==> src/rtl/mem_arb_pkg.sv <==
// Shared types and constants for the two-master memory arbiter.
package mem_arb_pkg;
  localparam int NUM_MASTERS  = 2;
  localparam int RESP_LATENCY = 2;

  typedef enum logic [1:0] {
    IDLE   = 2'd0,
    ACCESS = 2'd1,
    RESP   = 2'd2
  } state_e;

  typedef struct packed {
    logic        wen;
    logic [31:0] wdata;
    logic [3:0]  wstrb;
  } wr_req_t;
endpackage

==> src/rtl/mem_arbiter_if.sv <==
// Master request/response port and the single-port memory port of the arbiter.
interface mem_arbiter_if #(parameter int AW = 12);
  logic          req_valid;
  logic          req_ready;
  logic [AW-1:0] addr;
  logic          wen;
  logic [31:0]   wdata;
  logic [3:0]    wstrb;
  logic          resp_valid;
  logic [31:0]   rdata;

  modport master (output req_valid, addr, wen, wdata, wstrb,
                  input  req_ready, resp_valid, rdata);
  modport slave  (input  req_valid, addr, wen, wdata, wstrb,
                  output req_ready, resp_valid, rdata);
endinterface

interface mem_arbiter_mem_if #(parameter int AW = 12);
  logic [AW-1:0] waddr;
  logic [AW-1:0] raddr;
  logic          wren;
  logic          rden;
  logic [31:0]   wdata;
  logic [3:0]    wstrb;
  logic [31:0]   rdata;

  modport master (output waddr, raddr, wren, rden, wdata, wstrb, input rdata);
  modport slave  (input  waddr, raddr, wren, rden, wdata, wstrb, output rdata);
endinterface

==> src/rtl/mem_arbiter_rr_arb2.sv <==
// Two-input round-robin grant: a lone requester wins, a tie goes to the
// master that was not granted last. Output is one-hot or zero.
module rr_arb2 (
  input  logic [1:0] valid,
  input  logic       last_grant,
  output logic [1:0] grant
);
  always_comb begin
    grant = 2'b00;
    case (valid)
      2'b01:   grant = 2'b01;
      2'b10:   grant = 2'b10;
      2'b11:   grant = last_grant ? 2'b01 : 2'b10;
      default: grant = 2'b00;
    endcase
  end
endmodule

==> src/rtl/mem_arbiter.sv <==
// Two-master round-robin arbiter in front of a single-port synchronous-write,
// combinational-read memory. One transaction in flight: IDLE -> ACCESS -> RESP.
module mem_arbiter
  import mem_arb_pkg::*;
#(
  parameter int ADDR_WIDTH = 14
) (
  input logic                clk,
  input logic                rst,
  mem_arbiter_if.slave       m0,
  mem_arbiter_if.slave       m1,
  mem_arbiter_mem_if.master  mem
);
  localparam int AW = ADDR_WIDTH - 2;

  state_e            state;
  logic              last_grant;
  logic              owner;
  logic [AW-1:0]     addr_q;
  wr_req_t           req_q;
  logic [31:0]       rdata_q;

  logic [NUM_MASTERS-1:0] valid;
  logic [NUM_MASTERS-1:0] grant;
  logic              idle;
  logic              hs;
  logic              access;

  assign valid = {m1.req_valid, m0.req_valid};

  rr_arb2 u_rr (
    .valid      (valid),
    .last_grant (last_grant),
    .grant      (grant)
  );

  // Gating with rst keeps ready low while reset holds the FSM in IDLE.
  assign idle         = (state == IDLE) && !rst;
  assign m0.req_ready = idle & grant[0];
  assign m1.req_ready = idle & grant[1];
  assign hs           = idle & (|grant);

  always_ff @(posedge clk or posedge rst) begin
    if (rst) begin
      state      <= IDLE;
      last_grant <= 1'b1;
      owner      <= 1'b0;
      addr_q     <= '0;
      req_q      <= '0;
      rdata_q    <= '0;
    end else begin
      case (state)
        IDLE: if (hs) begin
          state      <= ACCESS;
          last_grant <= grant[1];
          owner      <= grant[1];
          addr_q     <= grant[1] ? m1.addr : m0.addr;
          req_q      <= grant[1] ? '{m1.wen, m1.wdata, m1.wstrb}
                                 : '{m0.wen, m0.wdata, m0.wstrb};
        end
        ACCESS: begin
          state   <= RESP;
          // Writes respond with zero data so rdata never leaks a stale read.
          rdata_q <= req_q.wen ? 32'h0 : mem.rdata;
        end
        RESP:    state <= IDLE;
        default: state <= IDLE;
      endcase
    end
  end

  assign access    = (state == ACCESS);
  assign mem.waddr = addr_q;
  assign mem.raddr = addr_q;
  assign mem.wren  = access &  req_q.wen;
  assign mem.rden  = access & ~req_q.wen;
  assign mem.wdata = req_q.wdata;
  assign mem.wstrb = req_q.wstrb;

  assign m0.resp_valid = (state == RESP) & ~owner;
  assign m1.resp_valid = (state == RESP) &  owner;
  assign m0.rdata      = rdata_q;
  assign m1.rdata      = rdata_q;

  logic hs0, hs1;
  assign hs0 = hs & grant[0];
  assign hs1 = hs & grant[1];

  a_excl_en: assert property (@(posedge clk) disable iff (rst) !(mem.wren && mem.rden));
  a_rdy_idle: assert property (@(posedge clk) disable iff (rst)
    (m0.req_ready || m1.req_ready) |-> (state == IDLE));
  a_resp0: assert property (@(posedge clk) disable iff (rst)
    m0.resp_valid |-> $past(hs0, RESP_LATENCY));
  a_resp1: assert property (@(posedge clk) disable iff (rst)
    m1.resp_valid |-> $past(hs1, RESP_LATENCY));
  a_one_resp: assert property (@(posedge clk) disable iff (rst)
    !(m0.resp_valid && m1.resp_valid));
endmodule

==> src/flat_wrapper.sv <==
// flat-port wrapper written by rule: the top's interface ports become plain ports
module mem_arbiter_flat import mem_arb_pkg::*;
#(
  parameter int ADDR_WIDTH = 14
)
  (clk, rst, m0_req_valid, m0_addr, m0_wen, m0_wdata, m0_wstrb, m0_req_ready, m0_resp_valid, m0_rdata, m1_req_valid, m1_addr, m1_wen, m1_wdata, m1_wstrb, m1_req_ready, m1_resp_valid, m1_rdata, mem_waddr, mem_raddr, mem_wren, mem_rden, mem_wdata, mem_wstrb, mem_rdata);
  mem_arbiter_if #(.AW((ADDR_WIDTH - 2))) m0_i ();
  mem_arbiter_if #(.AW((ADDR_WIDTH - 2))) m1_i ();
  mem_arbiter_mem_if #(.AW((ADDR_WIDTH - 2))) mem_i ();
  input logic clk;
  input logic rst;
  input wire logic [$bits(m0_i.req_valid)-1:0] m0_req_valid;
  input wire logic [$bits(m0_i.addr)-1:0] m0_addr;
  input wire logic [$bits(m0_i.wen)-1:0] m0_wen;
  input wire logic [$bits(m0_i.wdata)-1:0] m0_wdata;
  input wire logic [$bits(m0_i.wstrb)-1:0] m0_wstrb;
  output wire logic [$bits(m0_i.req_ready)-1:0] m0_req_ready;
  output wire logic [$bits(m0_i.resp_valid)-1:0] m0_resp_valid;
  output wire logic [$bits(m0_i.rdata)-1:0] m0_rdata;
  input wire logic [$bits(m1_i.req_valid)-1:0] m1_req_valid;
  input wire logic [$bits(m1_i.addr)-1:0] m1_addr;
  input wire logic [$bits(m1_i.wen)-1:0] m1_wen;
  input wire logic [$bits(m1_i.wdata)-1:0] m1_wdata;
  input wire logic [$bits(m1_i.wstrb)-1:0] m1_wstrb;
  output wire logic [$bits(m1_i.req_ready)-1:0] m1_req_ready;
  output wire logic [$bits(m1_i.resp_valid)-1:0] m1_resp_valid;
  output wire logic [$bits(m1_i.rdata)-1:0] m1_rdata;
  output wire logic [$bits(mem_i.waddr)-1:0] mem_waddr;
  output wire logic [$bits(mem_i.raddr)-1:0] mem_raddr;
  output wire logic [$bits(mem_i.wren)-1:0] mem_wren;
  output wire logic [$bits(mem_i.rden)-1:0] mem_rden;
  output wire logic [$bits(mem_i.wdata)-1:0] mem_wdata;
  output wire logic [$bits(mem_i.wstrb)-1:0] mem_wstrb;
  input wire logic [$bits(mem_i.rdata)-1:0] mem_rdata;
  assign m0_i.req_valid = m0_req_valid;
  assign m0_i.addr = m0_addr;
  assign m0_i.wen = m0_wen;
  assign m0_i.wdata = m0_wdata;
  assign m0_i.wstrb = m0_wstrb;
  assign m0_req_ready = m0_i.req_ready;
  assign m0_resp_valid = m0_i.resp_valid;
  assign m0_rdata = m0_i.rdata;
  assign m1_i.req_valid = m1_req_valid;
  assign m1_i.addr = m1_addr;
  assign m1_i.wen = m1_wen;
  assign m1_i.wdata = m1_wdata;
  assign m1_i.wstrb = m1_wstrb;
  assign m1_req_ready = m1_i.req_ready;
  assign m1_resp_valid = m1_i.resp_valid;
  assign m1_rdata = m1_i.rdata;
  assign mem_waddr = mem_i.waddr;
  assign mem_raddr = mem_i.raddr;
  assign mem_wren = mem_i.wren;
  assign mem_rden = mem_i.rden;
  assign mem_wdata = mem_i.wdata;
  assign mem_wstrb = mem_i.wstrb;
  assign mem_i.rdata = mem_rdata;
  mem_arbiter #(.ADDR_WIDTH(ADDR_WIDTH)) u_core (.clk(clk), .rst(rst), .m0(m0_i), .m1(m1_i), .mem(mem_i));
endmodule
==> config.mk <==
export PLATFORM = ihp-sg13g2
export DESIGN_NAME = mem_arbiter_flat
export DESIGN_NICKNAME = d
export VERILOG_FILES = /design/src/rtl/mem_arb_pkg.sv /design/src/rtl/mem_arbiter_if.sv /design/src/rtl/mem_arbiter_rr_arb2.sv /design/src/rtl/mem_arbiter.sv /design/src/flat_wrapper.sv
export SDC_FILE = /design/constraint.sdc
export NUM_CORES = 1
export LEC_CHECK = 0
export ABC_AREA = 1
export BUFFER_PORTS_ARGS = -buffer_cell sg13g2_buf_1
export CORE_MARGIN = 20
export CORE_UTILIZATION = 35
export CTS_BUF_LIST = sg13g2_buf_16
export DETAILED_ROUTE_END_ITERATION = 8
export PLACE_DENSITY = 0.66
export SLEW_MARGIN = 10
export SYNTH_ARGS = -nofsm -noshare
export SYNTH_HDL_FRONTEND = slang
export SYNTH_HIERARCHICAL = 1
export SYNTH_SLANG_ARGS = --single-unit
==> constraint.sdc <==
create_clock -name clk -period 2.3 [get_ports clk]
set_input_delay 0.23 -clock clk [delete_from_list [all_inputs] [get_ports clk]]
set_output_delay 0.23 -clock clk [all_outputs]
set_load 0.05 [all_outputs]
# Word level (Yosys, flattened, before mapping)
# Cells that the tools add are included.
[word_totals]
reg_bits = 85
in_bits = 134
output_inout_bits = 130
[op_classes]
n_eq_ne = 6
mux = 7
bitwise = 9
n_reduce_logical = 5
[ops]
columns = ["op", "count"]
rows = [
  ["37-bit two-way mux", 1],
  ["32-bit two-way mux", 1],
  ["12-bit two-way mux", 1],
  ["1-bit AND", 7],
  ["2-bit equality test (second input constant)", 3],
  ["2-bit one-hot mux with 3 select lines", 1],
  ["2-bit by 1-bit equality test with 1-bit output (second input constant)", 2],
  ["2-bit two-way mux", 2],
  ["2-bit one-hot mux with 2 select lines", 1],
  ["2-bit logical NOT", 1],
  ["2-bit by 1-bit inequality test with 1-bit output (second input constant)", 1],
  ["1-bit NOT", 2],
  ["2-bit AND reduction", 1],
  ["2-bit OR reduction", 1],
  ["1-bit logical AND", 1],
  ["1-bit logical NOT", 1],
]

# Depth between registers and ports, before layout
# Gate-level depths: netlist (run 1).
[logic_depth]
word_depth = 6
ltp_mapped = 9

# By module
# Netlist (run 1), hierarchy kept.
[by_module_without_submodules]
columns = ["mod", "n_inst", "cells_per_inst", "area_per_inst_um2", "seq_area_each_um2"]
rows = [
  ["mem_arbiter", 1, 608, 8502.3, 4164.0],
  ["rr_arb2", 1, 5, 45.4, 0.0],
]

# Worst setup path after synthesis (run 1)
# OpenSTA, ideal clock, no wires.
[synth_timing]
kind = "input to register"
startpoint = "in rst"
endpoint = "reg u_core.owner"
setup_ns = 0.121
arrival_time_ns = 1.567
setup_slack_ns = 0.613
cell_stages = 4
path_buffers = 0
path_cell_list = "inv_2 -> nand2_2 -> nor2_1 -> nand2b_1"
[synth_between]
elab_chain_cells = 4
[synth_rtl]
columns = ["element", "line", "text"]
rows = [
  ["from (decl)", "flat_wrapper.sv:11", "input logic rst;"],
  ["1-bit logical NOT", "mem_arbiter.sv:38", "assign idle = (state == IDLE) && !rst;"],
  ["1-bit logical AND", "mem_arbiter.sv:38", ""],
  ["1-bit AND", "mem_arbiter.sv:41", "assign hs = idle & (|grant);"],
  ["2-bit AND reduction (no source line)", "--", ""],
  ["to (signal assigned)", "mem_arbiter.sv:56", "owner <= grant[1];"],
  ["to (decl)", "mem_arbiter.sv:18", "logic owner;"],
]
# Every way passes these cells.
# A chain may end at the register's enable or synchronous reset.

# Worst setup path in the final report (run 1)
[layout_timing]
startpoint = "reg u_core.last_grant"
endpoint = "reg u_core.req_q, in the netlist u_core/mem.wstrb[0]"
[layout_between]
elab_chain_cells = 5
[layout_rtl]
columns = ["element", "line", "text"]
rows = [
  ["from (decl)", "mem_arbiter.sv:17", "logic last_grant;"],
  ["from (signal assigned)", "mem_arbiter.sv:55", "last_grant <= grant[1];"],
  ["2-bit two-way mux (*)", "mem_arbiter_rr_arb2.sv:13", "2'b11: grant = last_grant ? 2'b01 : 2'b10;"],
  ["2-bit one-hot mux with 3 select lines (*)", "mem_arbiter_rr_arb2.sv:10", "case (valid)"],
  ["net u_core.grant[1]", "mem_arbiter.sv:24", "logic [NUM_MASTERS-1:0] grant;"],
  ["2-bit OR reduction", "mem_arbiter.sv:41", ""],
  ["1-bit AND", "mem_arbiter.sv:41", ""],
  ["2-bit AND reduction (no source line)", "--", ""],
  ["to (signal assigned)", "mem_arbiter.sv:58", "req_q <= grant[1] ? '{m1.wen, m1.wdata, m1.wstrb}"],
  ["to (decl)", "mem_arbiter.sv:20", "wr_req_t req_q;"],
]
# The timed path passes the listed nets; every way through them passes the cells marked *.

==> results.ini, run 1 <==
[worst_setup_path]
worstPathRequired_ns = 2.39
r2r_slack_ns = 0.85
cp_max_fo = 8
cp_common_cell = buf_1
worstReg2RegEnd = u_core/mem.wstrb[0]$_DFFE_PP0P_
r2r_cells = 10
cpPeakStageDelay_ns = 0.22
startpoint_type = register
crit_chain = inv_1 -> a21oi_1 -> buf_1 -> buf_1 -> buf_1 -> buf_1 -> nand2_1 -> o21ai_1 -> nand2_2 -> nand2_2
end_kind = register
path_class = register to register
r2r-start = u_core/last_grant$_DFFE_PP1P_
arrival_ns = 1.54
slowest_stage = buf_1
startpoint = u_core/last_grant$_DFFE_PP1P_
cp-endpoint = u_core/mem.wstrb[0]$_DFFE_PP0P_

[grt]
grt_max_degree = 17
grt_overflow = 0
grt_pass1_wl_um = 29930
antenna_found_initial = 0
grt_pass1_vias = 4404
grt_usage_pct = 6.815

[drt]
drc_errors = 0
wl_per_cell_um = 23.41
ant_nets = 0
via_per_inst = 4.687
num_vias = 3989
routed_wl_um = 19920
dr.pass1.iters = 4
drtIter0Drc = 112

[final_layout]
multi_input_area_um2 = 2932
num_antenna_cells = 0
seq_area_um2 = 4164
fin_cells = 851
fillCellCount = 1502
layout-drive-gt1-share_pct = 14.69
design_area_um2 = 10740
postLayoutCoreUtil_pct = 45.55
nets = 976
synthToLayoutAreaGrowth_pct = 25.71

[sta]
max_freq_mhz = 689.4
drv_fanout = 1
setup_viol = 0
rsz0062_at_grt = false
fin_crit_ns = 1.450
worst_slew_pin_slew_ns = 0.2617
finClkSkew_ns = 0.003441
finalCritPeriodShare_pct = 63.06
final-max-slew-violation-count = 0
hold_viol = 0
fin_tns_setup_ns = 0
max-slew-margin-rel_pct = 89.56

[power_and_ir_drop]
comb_power_share_pct = 38.7
pwr_density_cell_nw_per_um2 = 708.4
seqPwrFrac_pct = 40.9
power_frac_clock_pct = 20.4
netSwitchingFraction_pct = 39.86
leakage_uw = 0.8512
p_total_uw = 7612
cellInternalPower_uw = 4577
peakVddDrop_v = 0.02793
switchingPower_uw = 3034

[die]
core.rowCount = 40
dieArea_um2 = 38520
ios = 264
die_w_um = 196.3
taps = 0
die_h_um = 196.3
start_util_pct = 36.24
core_um2 = 23590

[clocking]
clock_latency_ns = 0.21
numCtsBuffers = 17
path_clk_slew_ns = 0.02
hold_buffers = 0
clock_sinks = 85
clock_path_buffers = 2
post_cts_resized = 0
cts_tree = done
postCtsSetupRepairBufs = 0
h-tree-depth = 4
cts_root_buf = buf_16

[outcome]
violations = max-fanout violations
status = finished, violations left

[yosys]
synthCells = 613
netlist_area_um2 = 8548
ys_seq_elements = 85
synth_top_area_cell = dfrbpq_1
ys_types = 19
synth_top_area_share_pct = 48.72
avgSynthCellArea_um2 = 13.94
synth_seq_area_share_pct = 48.72
synth_warnings = 5
syn-num-nets = 747
synth_area_leaders = dfrbpq_1, nand2_2, nand2_1, o21ai_1, buf_1

[placement]
dp.cells = 823
place.gp.congestion = 0.6068
postPlaceCellArea_um2 = 9914
hpwl_um = 17240
port_buffers = 263

[flow_run]
maxCapViolCount = 0

[min_path]
worstHoldPathType = input pin to register
hp-start = mem_rdata[4]

==> flip-flops by register name (all words and copies together), names as in the netlist <==
signal	count
u_core/m0.rdata	32
u_core/mem.wdata	32
u_core/mem.raddr	12
u_core/mem.wstrb	4
u_core/state	2
u_core/last_grant	1
u_core/owner	1
u_core/req_q	1
==> power groups by stage <==
stage,clock network [uW],logic [uW],registers [uW]
floorplan,0,1990,3570
global placement,0,2970,3120
detailed placement,0,2980,3130
CTS,1580,2990,3120
global route,1630,3140,3170
finish,1550,2940,3110
==> per-stage QoR <==
stage | setup WS [ns] | hold slack (ns)
3_3_place_gp | 0.7458 | 0.2791
6_report | 0.8496 | 0.1890
5_1_grt | 0.6415 | 0.1679
2_1_floorplan | 0.6126 | 0.2688
3_5_place_dp | 0.7303 | 0.2816
4_1_cts | 0.8345 | 0.1647
==> cell usage after synthesis <==
cell	n
a21oi_1	2
a21oi_2	1
and3_1	1
buf_1	87
buf_2	12
buf_4	1
buf_8	8
dfrbpq_1	85
inv_1	90
inv_2	1
inv_4	1
nand2_1	134
nand2_2	101
nand2b_1	1
nor2_1	2
nor2_2	2
nor3_1	1
nor3_2	1
o21ai_1	82
==> cell families after synthesis <==
family	after synthesis	share of synthesized area (%)
buf+inv	200	16.98
simple gates	243	25.22
compound gates	85	9.085
flops	85	48.72
==> worst max-delay path: cells and delay by family (launching register included) <==
| family | cells | cell delay [ns] |
|---|---|---|
| buffers and inverters | 5 | 0.81 |
| AO/OA/AOI/OAI | 2 | 0.18 |
| flip-flops | 1 | 0.17 |
| AND/OR/NAND/NOR | 3 | 0.17 |
==> layout by cell type, fill, tap and decap left out, drive strengths merged <==
master,synthesis,layout
buf,108,335
and3,1,1
dfrbpq,85,85
nor2,4,4
nor3,2,2
nand2,235,235
o21ai,82,82
inv,92,103
nand2b,1,1
a21oi,3,3
==> per-layer routing <==
layer | part of all wire (%) | up-vias | global-route usage [%] | wire length (um)
Metal5 | 0 | - | 0 | 0
Metal4 | 0.88 | 0 | 0 | 176
Metal3 | 52 | 14 | 12.78 | 10450
Metal2 | 47 | 1685 | 14.62 | 9298
Metal1 | - | 2290 | - | -
==> layout make-up <==
cell class                      count  share of cell area (%)
Inverter                           92                   4.728
Clock buffer                       17                   7.177
Clock inverter                     11                  0.5572
Sequential cell                    85                   38.75
Timing Repair Buffer              318                   21.50
Multi-Input combinational cell    328                   27.29
==> worst min-delay path by stage <==
stage | to | slack (ns) | depth (start not counted)
after floorplan | u_core/mem.wdata[0]$_DFFE_PP0P_ | 0.27 | 2
after global placement | u_core/mem.wdata[1]$_DFFE_PP0P_ | 0.28 | 2
after detailed placement | u_core/mem.wdata[22]$_DFFE_PP0P_ | 0.28 | 2
after CTS | u_core/m0.rdata[2]$_DFFE_PP0P_ | 0.16 | 3
after global routing | u_core/m0.rdata[2]$_DFFE_PP0P_ | 0.17 | 3
final | u_core/m0.rdata[4]$_DFFE_PP0P_ | 0.19 | 3
No activity file was read; power rests on OpenSTA's default activity.
==> run 2, diff against run 1 <==
- clock period: 2.3 -> 1.5 ns (I/O delays scaled with it)
==> results.ini, run 2 (synthesized netlist as in run 1, its figures left out) <==
[outcome]
status = finished, violations left  ; unchanged
violations = max-fanout violations  ; unchanged

[drt]
routed_wl_um = 20480  ; was 19,920 um
dr.pass1.iters = 4  ; unchanged
num_vias = 4084  ; was 3,989
wl_per_cell_um = 23.85  ; was 23.41 um
via_per_inst = 4.754  ; was 4.687
ant_nets = 0  ; unchanged
drc_errors = 0  ; unchanged
drtIter0Drc = 138  ; was 112

[worst_setup_path]
crit_chain = inv_1 -> a21oi_1 -> buf_2 -> buf_1 -> buf_1 -> nand2_1 -> o21ai_1 -> nand2_2 -> nand2_2  ; was inv_1 -> a21oi_1 -> buf_1 -> buf_1 -> buf_1 -> buf_1 -> nand2_1 -> o21ai_1 -> nand2_2 -> nand2_2
startpoint_type = register  ; unchanged
end_kind = register  ; unchanged
slowest_stage = buf_2  ; was buf_1
cpPeakStageDelay_ns = 0.18  ; was 0.22 ns
worstPathRequired_ns = 1.60  ; was 2.39 ns
r2r-start = u_core/last_grant$_DFFE_PP1P_  ; unchanged
r2r_cells = 9  ; was 10
worstReg2RegEnd = u_core/mem.wdata[3]$_DFFE_PP0P_  ; was u_core/mem.wstrb[0]$_DFFE_PP0P_
arrival_ns = 1.33  ; was 1.54 ns
r2r_slack_ns = 0.26  ; was 0.85 ns
path_class = register to register  ; unchanged
cp_max_fo = 8  ; unchanged

[grt]
grt_usage_pct = 7.089  ; was 6.815%
grt_overflow = 0  ; unchanged
grt_pass1_wl_um = 30770  ; was 29,930 um
grt_max_degree = 17  ; unchanged
grt_pass1_vias = 4354  ; was 4,404
antenna_found_initial = 0  ; unchanged

[min_path]
hold_end = u_core/m0.rdata[31]$_DFFE_PP0P_  ; was u_core/m0.rdata[4]$_DFFE_PP0P_
hold_depth = 3  ; unchanged
worstHoldPathType = input pin to register  ; unchanged
hp-start = mem_rdata[31]  ; was mem_rdata[4]

[sta]
max-slew-margin-rel_pct = 90.20  ; was 89.56%
rsz0062_at_grt = false  ; unchanged
fin_crit_ns = 1.239  ; was 1.450 ns
drv_fanout = 1  ; unchanged
finalCritPeriodShare_pct = 82.58  ; was 63.06%
final-max-slew-violation-count = 0  ; unchanged
hold_viol = 0  ; unchanged
setup_viol = 0  ; unchanged
worst_slew_pin_slew_ns = 0.2458  ; was 0.2617 ns
fin_tns_setup_ns = 0  ; unchanged
finClkSkew_ns = 0.004171  ; was 0.003441 ns
max_freq_mhz = 807.3  ; was 689.4 MHz

[final_layout]
synthToLayoutAreaGrowth_pct = 26.96  ; was 25.71%
num_antenna_cells = 0  ; unchanged
nets = 984  ; was 976
final_common_cell = buf_1  ; unchanged
layout-drive-gt1-share_pct = 15.60  ; was 14.69%
layout_common_cells = buf_1, nand2_1, inv_1, nand2_2, dfrbpq_1  ; unchanged
design_area_um2 = 10850  ; was 10,740 um2
fillCellCount = 1450  ; was 1,502

[die]
core.rowCount = 40  ; unchanged
die_w_um = 196.3  ; unchanged
die_h_um = 196.3  ; unchanged
ios = 264  ; unchanged
start_util_pct = 36.24  ; unchanged
core_um2 = 23590  ; unchanged
taps = 0  ; unchanged
dieArea_um2 = 38520  ; unchanged

[power_and_ir_drop]
seqPwrFrac_pct = 40.8  ; was 40.9%
power_frac_clock_pct = 20.4  ; about the same
comb_power_share_pct = 38.8  ; was 38.7%
peakVddDrop_v = 0.01349  ; was 0.02793 V
netSwitchingFraction_pct = 39.80  ; was 39.86%
cellInternalPower_uw = 7052  ; was 4577 uW
switchingPower_uw = 4663  ; was 3034 uW
leakage_uw = 0.8567  ; was 0.8512 uW
pwr_density_cell_nw_per_um2 = 1080  ; was 708.4 nW/um2

[placement]
hpwl_um = 17660  ; was 17,240 um
postPlaceCellArea_um2 = 10020  ; was 9914 um2
port_buffers = 263  ; unchanged
place.gp.congestion = 0.6113  ; was 0.6068

[clocking]
path_clk_slew_ns = 0.02  ; about the same
cts_tree = done  ; unchanged
postCtsSetupRepairBufs = 0  ; unchanged
post_cts_resized = 0  ; unchanged
clock_sinks = 85  ; unchanged
cts_root_buf = buf_16  ; unchanged
h-tree-depth = 4  ; unchanged
numCtsBuffers = 17  ; unchanged
clock_path_buffers = 2  ; unchanged
hold_buffers = 0  ; unchanged
clock_latency_ns = 0.21  ; about the same

[flow_run]
maxCapViolCount = 0  ; unchanged

run 2: cell count changes in the layout (fill, tap and decap cells not counted), sizes merged:
cell	previous run	this run
buf	335	343
run 2: critical path, delay by kind of cell, from the launching register on:
family,cells,cell delay [ns]
AO/OA/AOI/OAI,2,0.19
buffers and inverters,4,0.58
flip-flops,1,0.17
AND/OR/NAND/NOR,3,0.19
run 2: worst max path at each step:
stage                                             start                         endpoint  slack [ns]
final                     u_core/last_grant$_DFFE_PP1P_  u_core/mem.wdata[3]$_DFFE_PP0P_        0.26
after global routing      u_core/last_grant$_DFFE_PP1P_  u_core/mem.wdata[2]$_DFFE_PP0P_        0.14
after floorplan                                     rst         u_core/owner$_DFFE_PP0P_        0.25
after detailed placement                   m1_req_valid  u_core/mem.wdata[0]$_DFFE_PP0P_        0.22
after global placement                     m1_req_valid  u_core/mem.wstrb[2]$_DFFE_PP0P_        0.26
after CTS                 u_core/last_grant$_DFFE_PP1P_  u_core/mem.wdata[3]$_DFFE_PP0P_        0.25
run 2: stage by stage:
stage               hold WS, ns  power [uW]  setup slack (ns)  cells  utilization (%)
detailed placement       0.2816        9425            0.2224    831            42.48
floorplan                0.2605        8523            0.2527    613                -
finish                   0.1044       11720            0.2613    859            46.01
CTS                     0.06867       11850            0.2469    859            46.01
global placement         0.2798        9383            0.2615    831            42.48
global route            0.09200       12270            0.1437    859            46.01
run 2: power groups by stage:
stage                     Clock, uW  Sequential [uW]  Combinational [uW]
after floorplan                   0             5470                3050
after global placement            0             4800                4580
after detailed placement          0             4810                4610
after CTS                      2440             4800                4620
after global routing           2530             4880                4860
final                          2390             4780                4550
run 2: layer usage:
layer | track usage [%] | vias up | wire [um]
Metal5 | 0 | - | 0
Metal2 | 15.57 | 1739 | 9728
Metal1 | - | 2313 | -
Metal4 | 0 | 0 | 101
Metal3 | 13.01 | 32 | 10650
run 2: final cells by class:
class                           instances  area, um2  share of cell area (%)
Clock buffer                           17      771.1                   7.106
Clock inverter                         11      59.88                  0.5517
Inverter                               92      511.7                   4.715
Multi-Input combinational cell        328       2932                   27.02
Sequential cell                        85       4164                   38.37
Timing Repair Buffer                  326       2413                   22.24
==> run 3, diff against run 2 <==
- PLACE_DENSITY: 0.66 -> 0.68
- clock period: 1.5 -> 1.1 ns (I/O delays scaled with it)
==> results.ini, run 3 (synthesized netlist as in run 1, its figures left out) <==
[placement]
port_buffers = 263  ; unchanged
place.gp.congestion = 0.6057  ; was 0.6113
hpwl_um = 17360  ; was 17,660 um
detailedPlace.worstSlack_ns = 0.001282  ; was 0.2224 ns
postPlaceCellArea_um2 = 10380  ; was 10,020 um2

[worst_setup_path]
cp_max_fo = 7  ; was 8
startpoint = u_core/last_grant$_DFFE_PP1P_  ; unchanged
r2r-start = u_core/last_grant$_DFFE_PP1P_  ; unchanged
end_kind = register  ; unchanged
startpoint_type = register  ; unchanged
path_class = register to register  ; unchanged
arrival_ns = 1.10  ; was 1.33 ns
worstPathRequired_ns = 1.19  ; was 1.60 ns

[sta]
finClkSkew_ns = 0.01065  ; was 0.004171 ns
finalWorstSetupSlack_ns = 0.09459  ; was 0.2613 ns
whs_ns = 0.05918  ; was 0.1044 ns
fin_crit_ns = 1.005  ; was 1.239 ns
drv_fanout = 1  ; unchanged
setup_viol = 0  ; unchanged
worst_slew_pin_slew_ns = 0.2681  ; was 0.2458 ns
hold_viol = 0  ; unchanged
rsz0062_at_grt = true  ; was false
finalCritPeriodShare_pct = 91.40  ; was 82.58%
fin_tns_setup_ns = 0  ; unchanged
final-max-slew-violation-count = 0  ; unchanged
max_freq_mhz = 994.6  ; was 807.3 MHz
max-slew-margin-rel_pct = 89.31  ; was 90.20%

[grt]
grt_pass1_vias = 4325  ; was 4,354
grt_max_degree = 17  ; unchanged
grt_overflow = 0  ; unchanged
antenna_found_initial = 0  ; unchanged
grt_pass1_wl_um = 30870  ; was 30,770 um
grt_usage_pct = 7.049  ; was 7.089%

[die]
die_h_um = 196.3  ; unchanged
core.rowCount = 40  ; unchanged
dieArea_um2 = 38520  ; unchanged
die_w_um = 196.3  ; unchanged
taps = 0  ; unchanged
ios = 264  ; unchanged
core_um2 = 23590  ; unchanged
start_util_pct = 36.24  ; unchanged

[clocking]
cts_tree = done  ; unchanged
numCtsBuffers = 17  ; unchanged
clock_sinks = 85  ; unchanged
path_clk_slew_ns = 0.02  ; about the same
h-tree-depth = 4  ; unchanged
clock_latency_ns = 0.22  ; was 0.21 ns
hold_buffers = 0  ; unchanged
clock_path_buffers = 2  ; unchanged
cts_root_buf = buf_16  ; unchanged

[final_layout]
final_common_cell = buf_1  ; unchanged
num_antenna_cells = 0  ; unchanged
synthToLayoutAreaGrowth_pct = 32.20  ; was 26.96%
design_area_um2 = 11300  ; was 10,850 um2
nets = 989  ; was 984
postLayoutCoreUtil_pct = 47.91  ; was 46.01%
layout_common_cells = buf_1, nand2_1, nand2_2  ; was buf_1, nand2_1, inv_1, nand2_2, dfrbpq_1
layout-drive-gt1-share_pct = 19.44  ; was 15.60%

[drt]
wl_per_cell_um = 23.88  ; was 23.85 um
ant_nets = 0  ; unchanged
drtIter0Drc = 89  ; was 138
num_vias = 4008  ; was 4,084
drc_errors = 0  ; unchanged
dr.pass1.iters = 4  ; unchanged
via_per_inst = 4.639  ; was 4.754
routed_wl_um = 20640  ; was 20,480 um

[power_and_ir_drop]
peakVddDrop_v = 0.04564  ; was 0.01349 V
pwr_density_cell_nw_per_um2 = 1446  ; was 1080 nW/um2
leakage_uw = 0.8396  ; was 0.8567 uW

[flow_run]
maxCapViolCount = 0  ; unchanged

[min_path]
worstHoldPathType = input pin to register  ; unchanged
hp-start = mem_rdata[4]  ; was mem_rdata[31]

[outcome]
status = finished, violations left  ; unchanged
violations = max-fanout violations  ; unchanged

-- run 3: metrics by stage --
stage,power (uW),cells
final,16340,864
after global placement,13050,830
after detailed placement,13120,831
after global routing,17090,864
after floorplan,11620,613
after CTS,16470,860
-- run 3: final timing paths --
| check | end | slack [ns] | depth (start not counted) |
|---|---|---|---|
| min in group asynchronous | u_core/m0.rdata[16]$_DFFE_PP0P_ | 0.17 | 2 |
| max in group asynchronous | u_core/mem.wdata[5]$_DFFE_PP0P_ | 0.41 | 4 |
| max reg2reg | u_core/mem.wstrb[3]$_DFFE_PP0P_ | 0.09 | 9 |
| min | u_core/m0.rdata[4]$_DFFE_PP0P_ | 0.06 | 3 |
| max | u_core/mem.wstrb[3]$_DFFE_PP0P_ | 0.09 | 9 |
| min reg2reg | u_core/mem.wdata[3]$_DFFE_PP0P_ | 0.28 | 2 |
-- run 3: what timing repair did --
action,4_1_cts,5_1_grt
pin swaps,1,3
gates resized for setup,4,9
setup buffers,1,4
endpoints found under the setup margin,8,62
-- run 3: worst max-delay path: stages (launching register included) --
cell and delay [ns]:
dfrbpq_1 0.17, inv_1 0.06, nand2_1 0.05, nand2_2 0.07
o21ai_1 0.10, buf_2 0.11, buf_2 0.14, buf_8 0.10
nand2_1 0.06, nand2_2 0.03
-- run 3: power breakdown --
group          internal (uW)  total, uW  switching, uW
Sequential              6010       6510            498
Clock                   2260       3280           1020
Combinational           1620       6550           4930
Total                   9890      16300           6450
-- run 3: area by class of cell --
class                           count  area, um2
Clock buffer                       17      771.1
Multi-Input combinational cell    328       2945
Timing Repair Buffer              331       2836
Sequential cell                    85       4168
Clock inverter                     11      59.88
Fill cell                        1435      12290
Inverter                           92      520.7
-- run 3: routing by layer --
layer | part of all wire [%] | global-route usage [%] | wire (um)
Metal5 | 0 | 0 | 0
Metal2 | 48 | 15.37 | 9825
Metal4 | 0.35 | 0 | 73
Metal3 | 52 | 13.02 | 10740
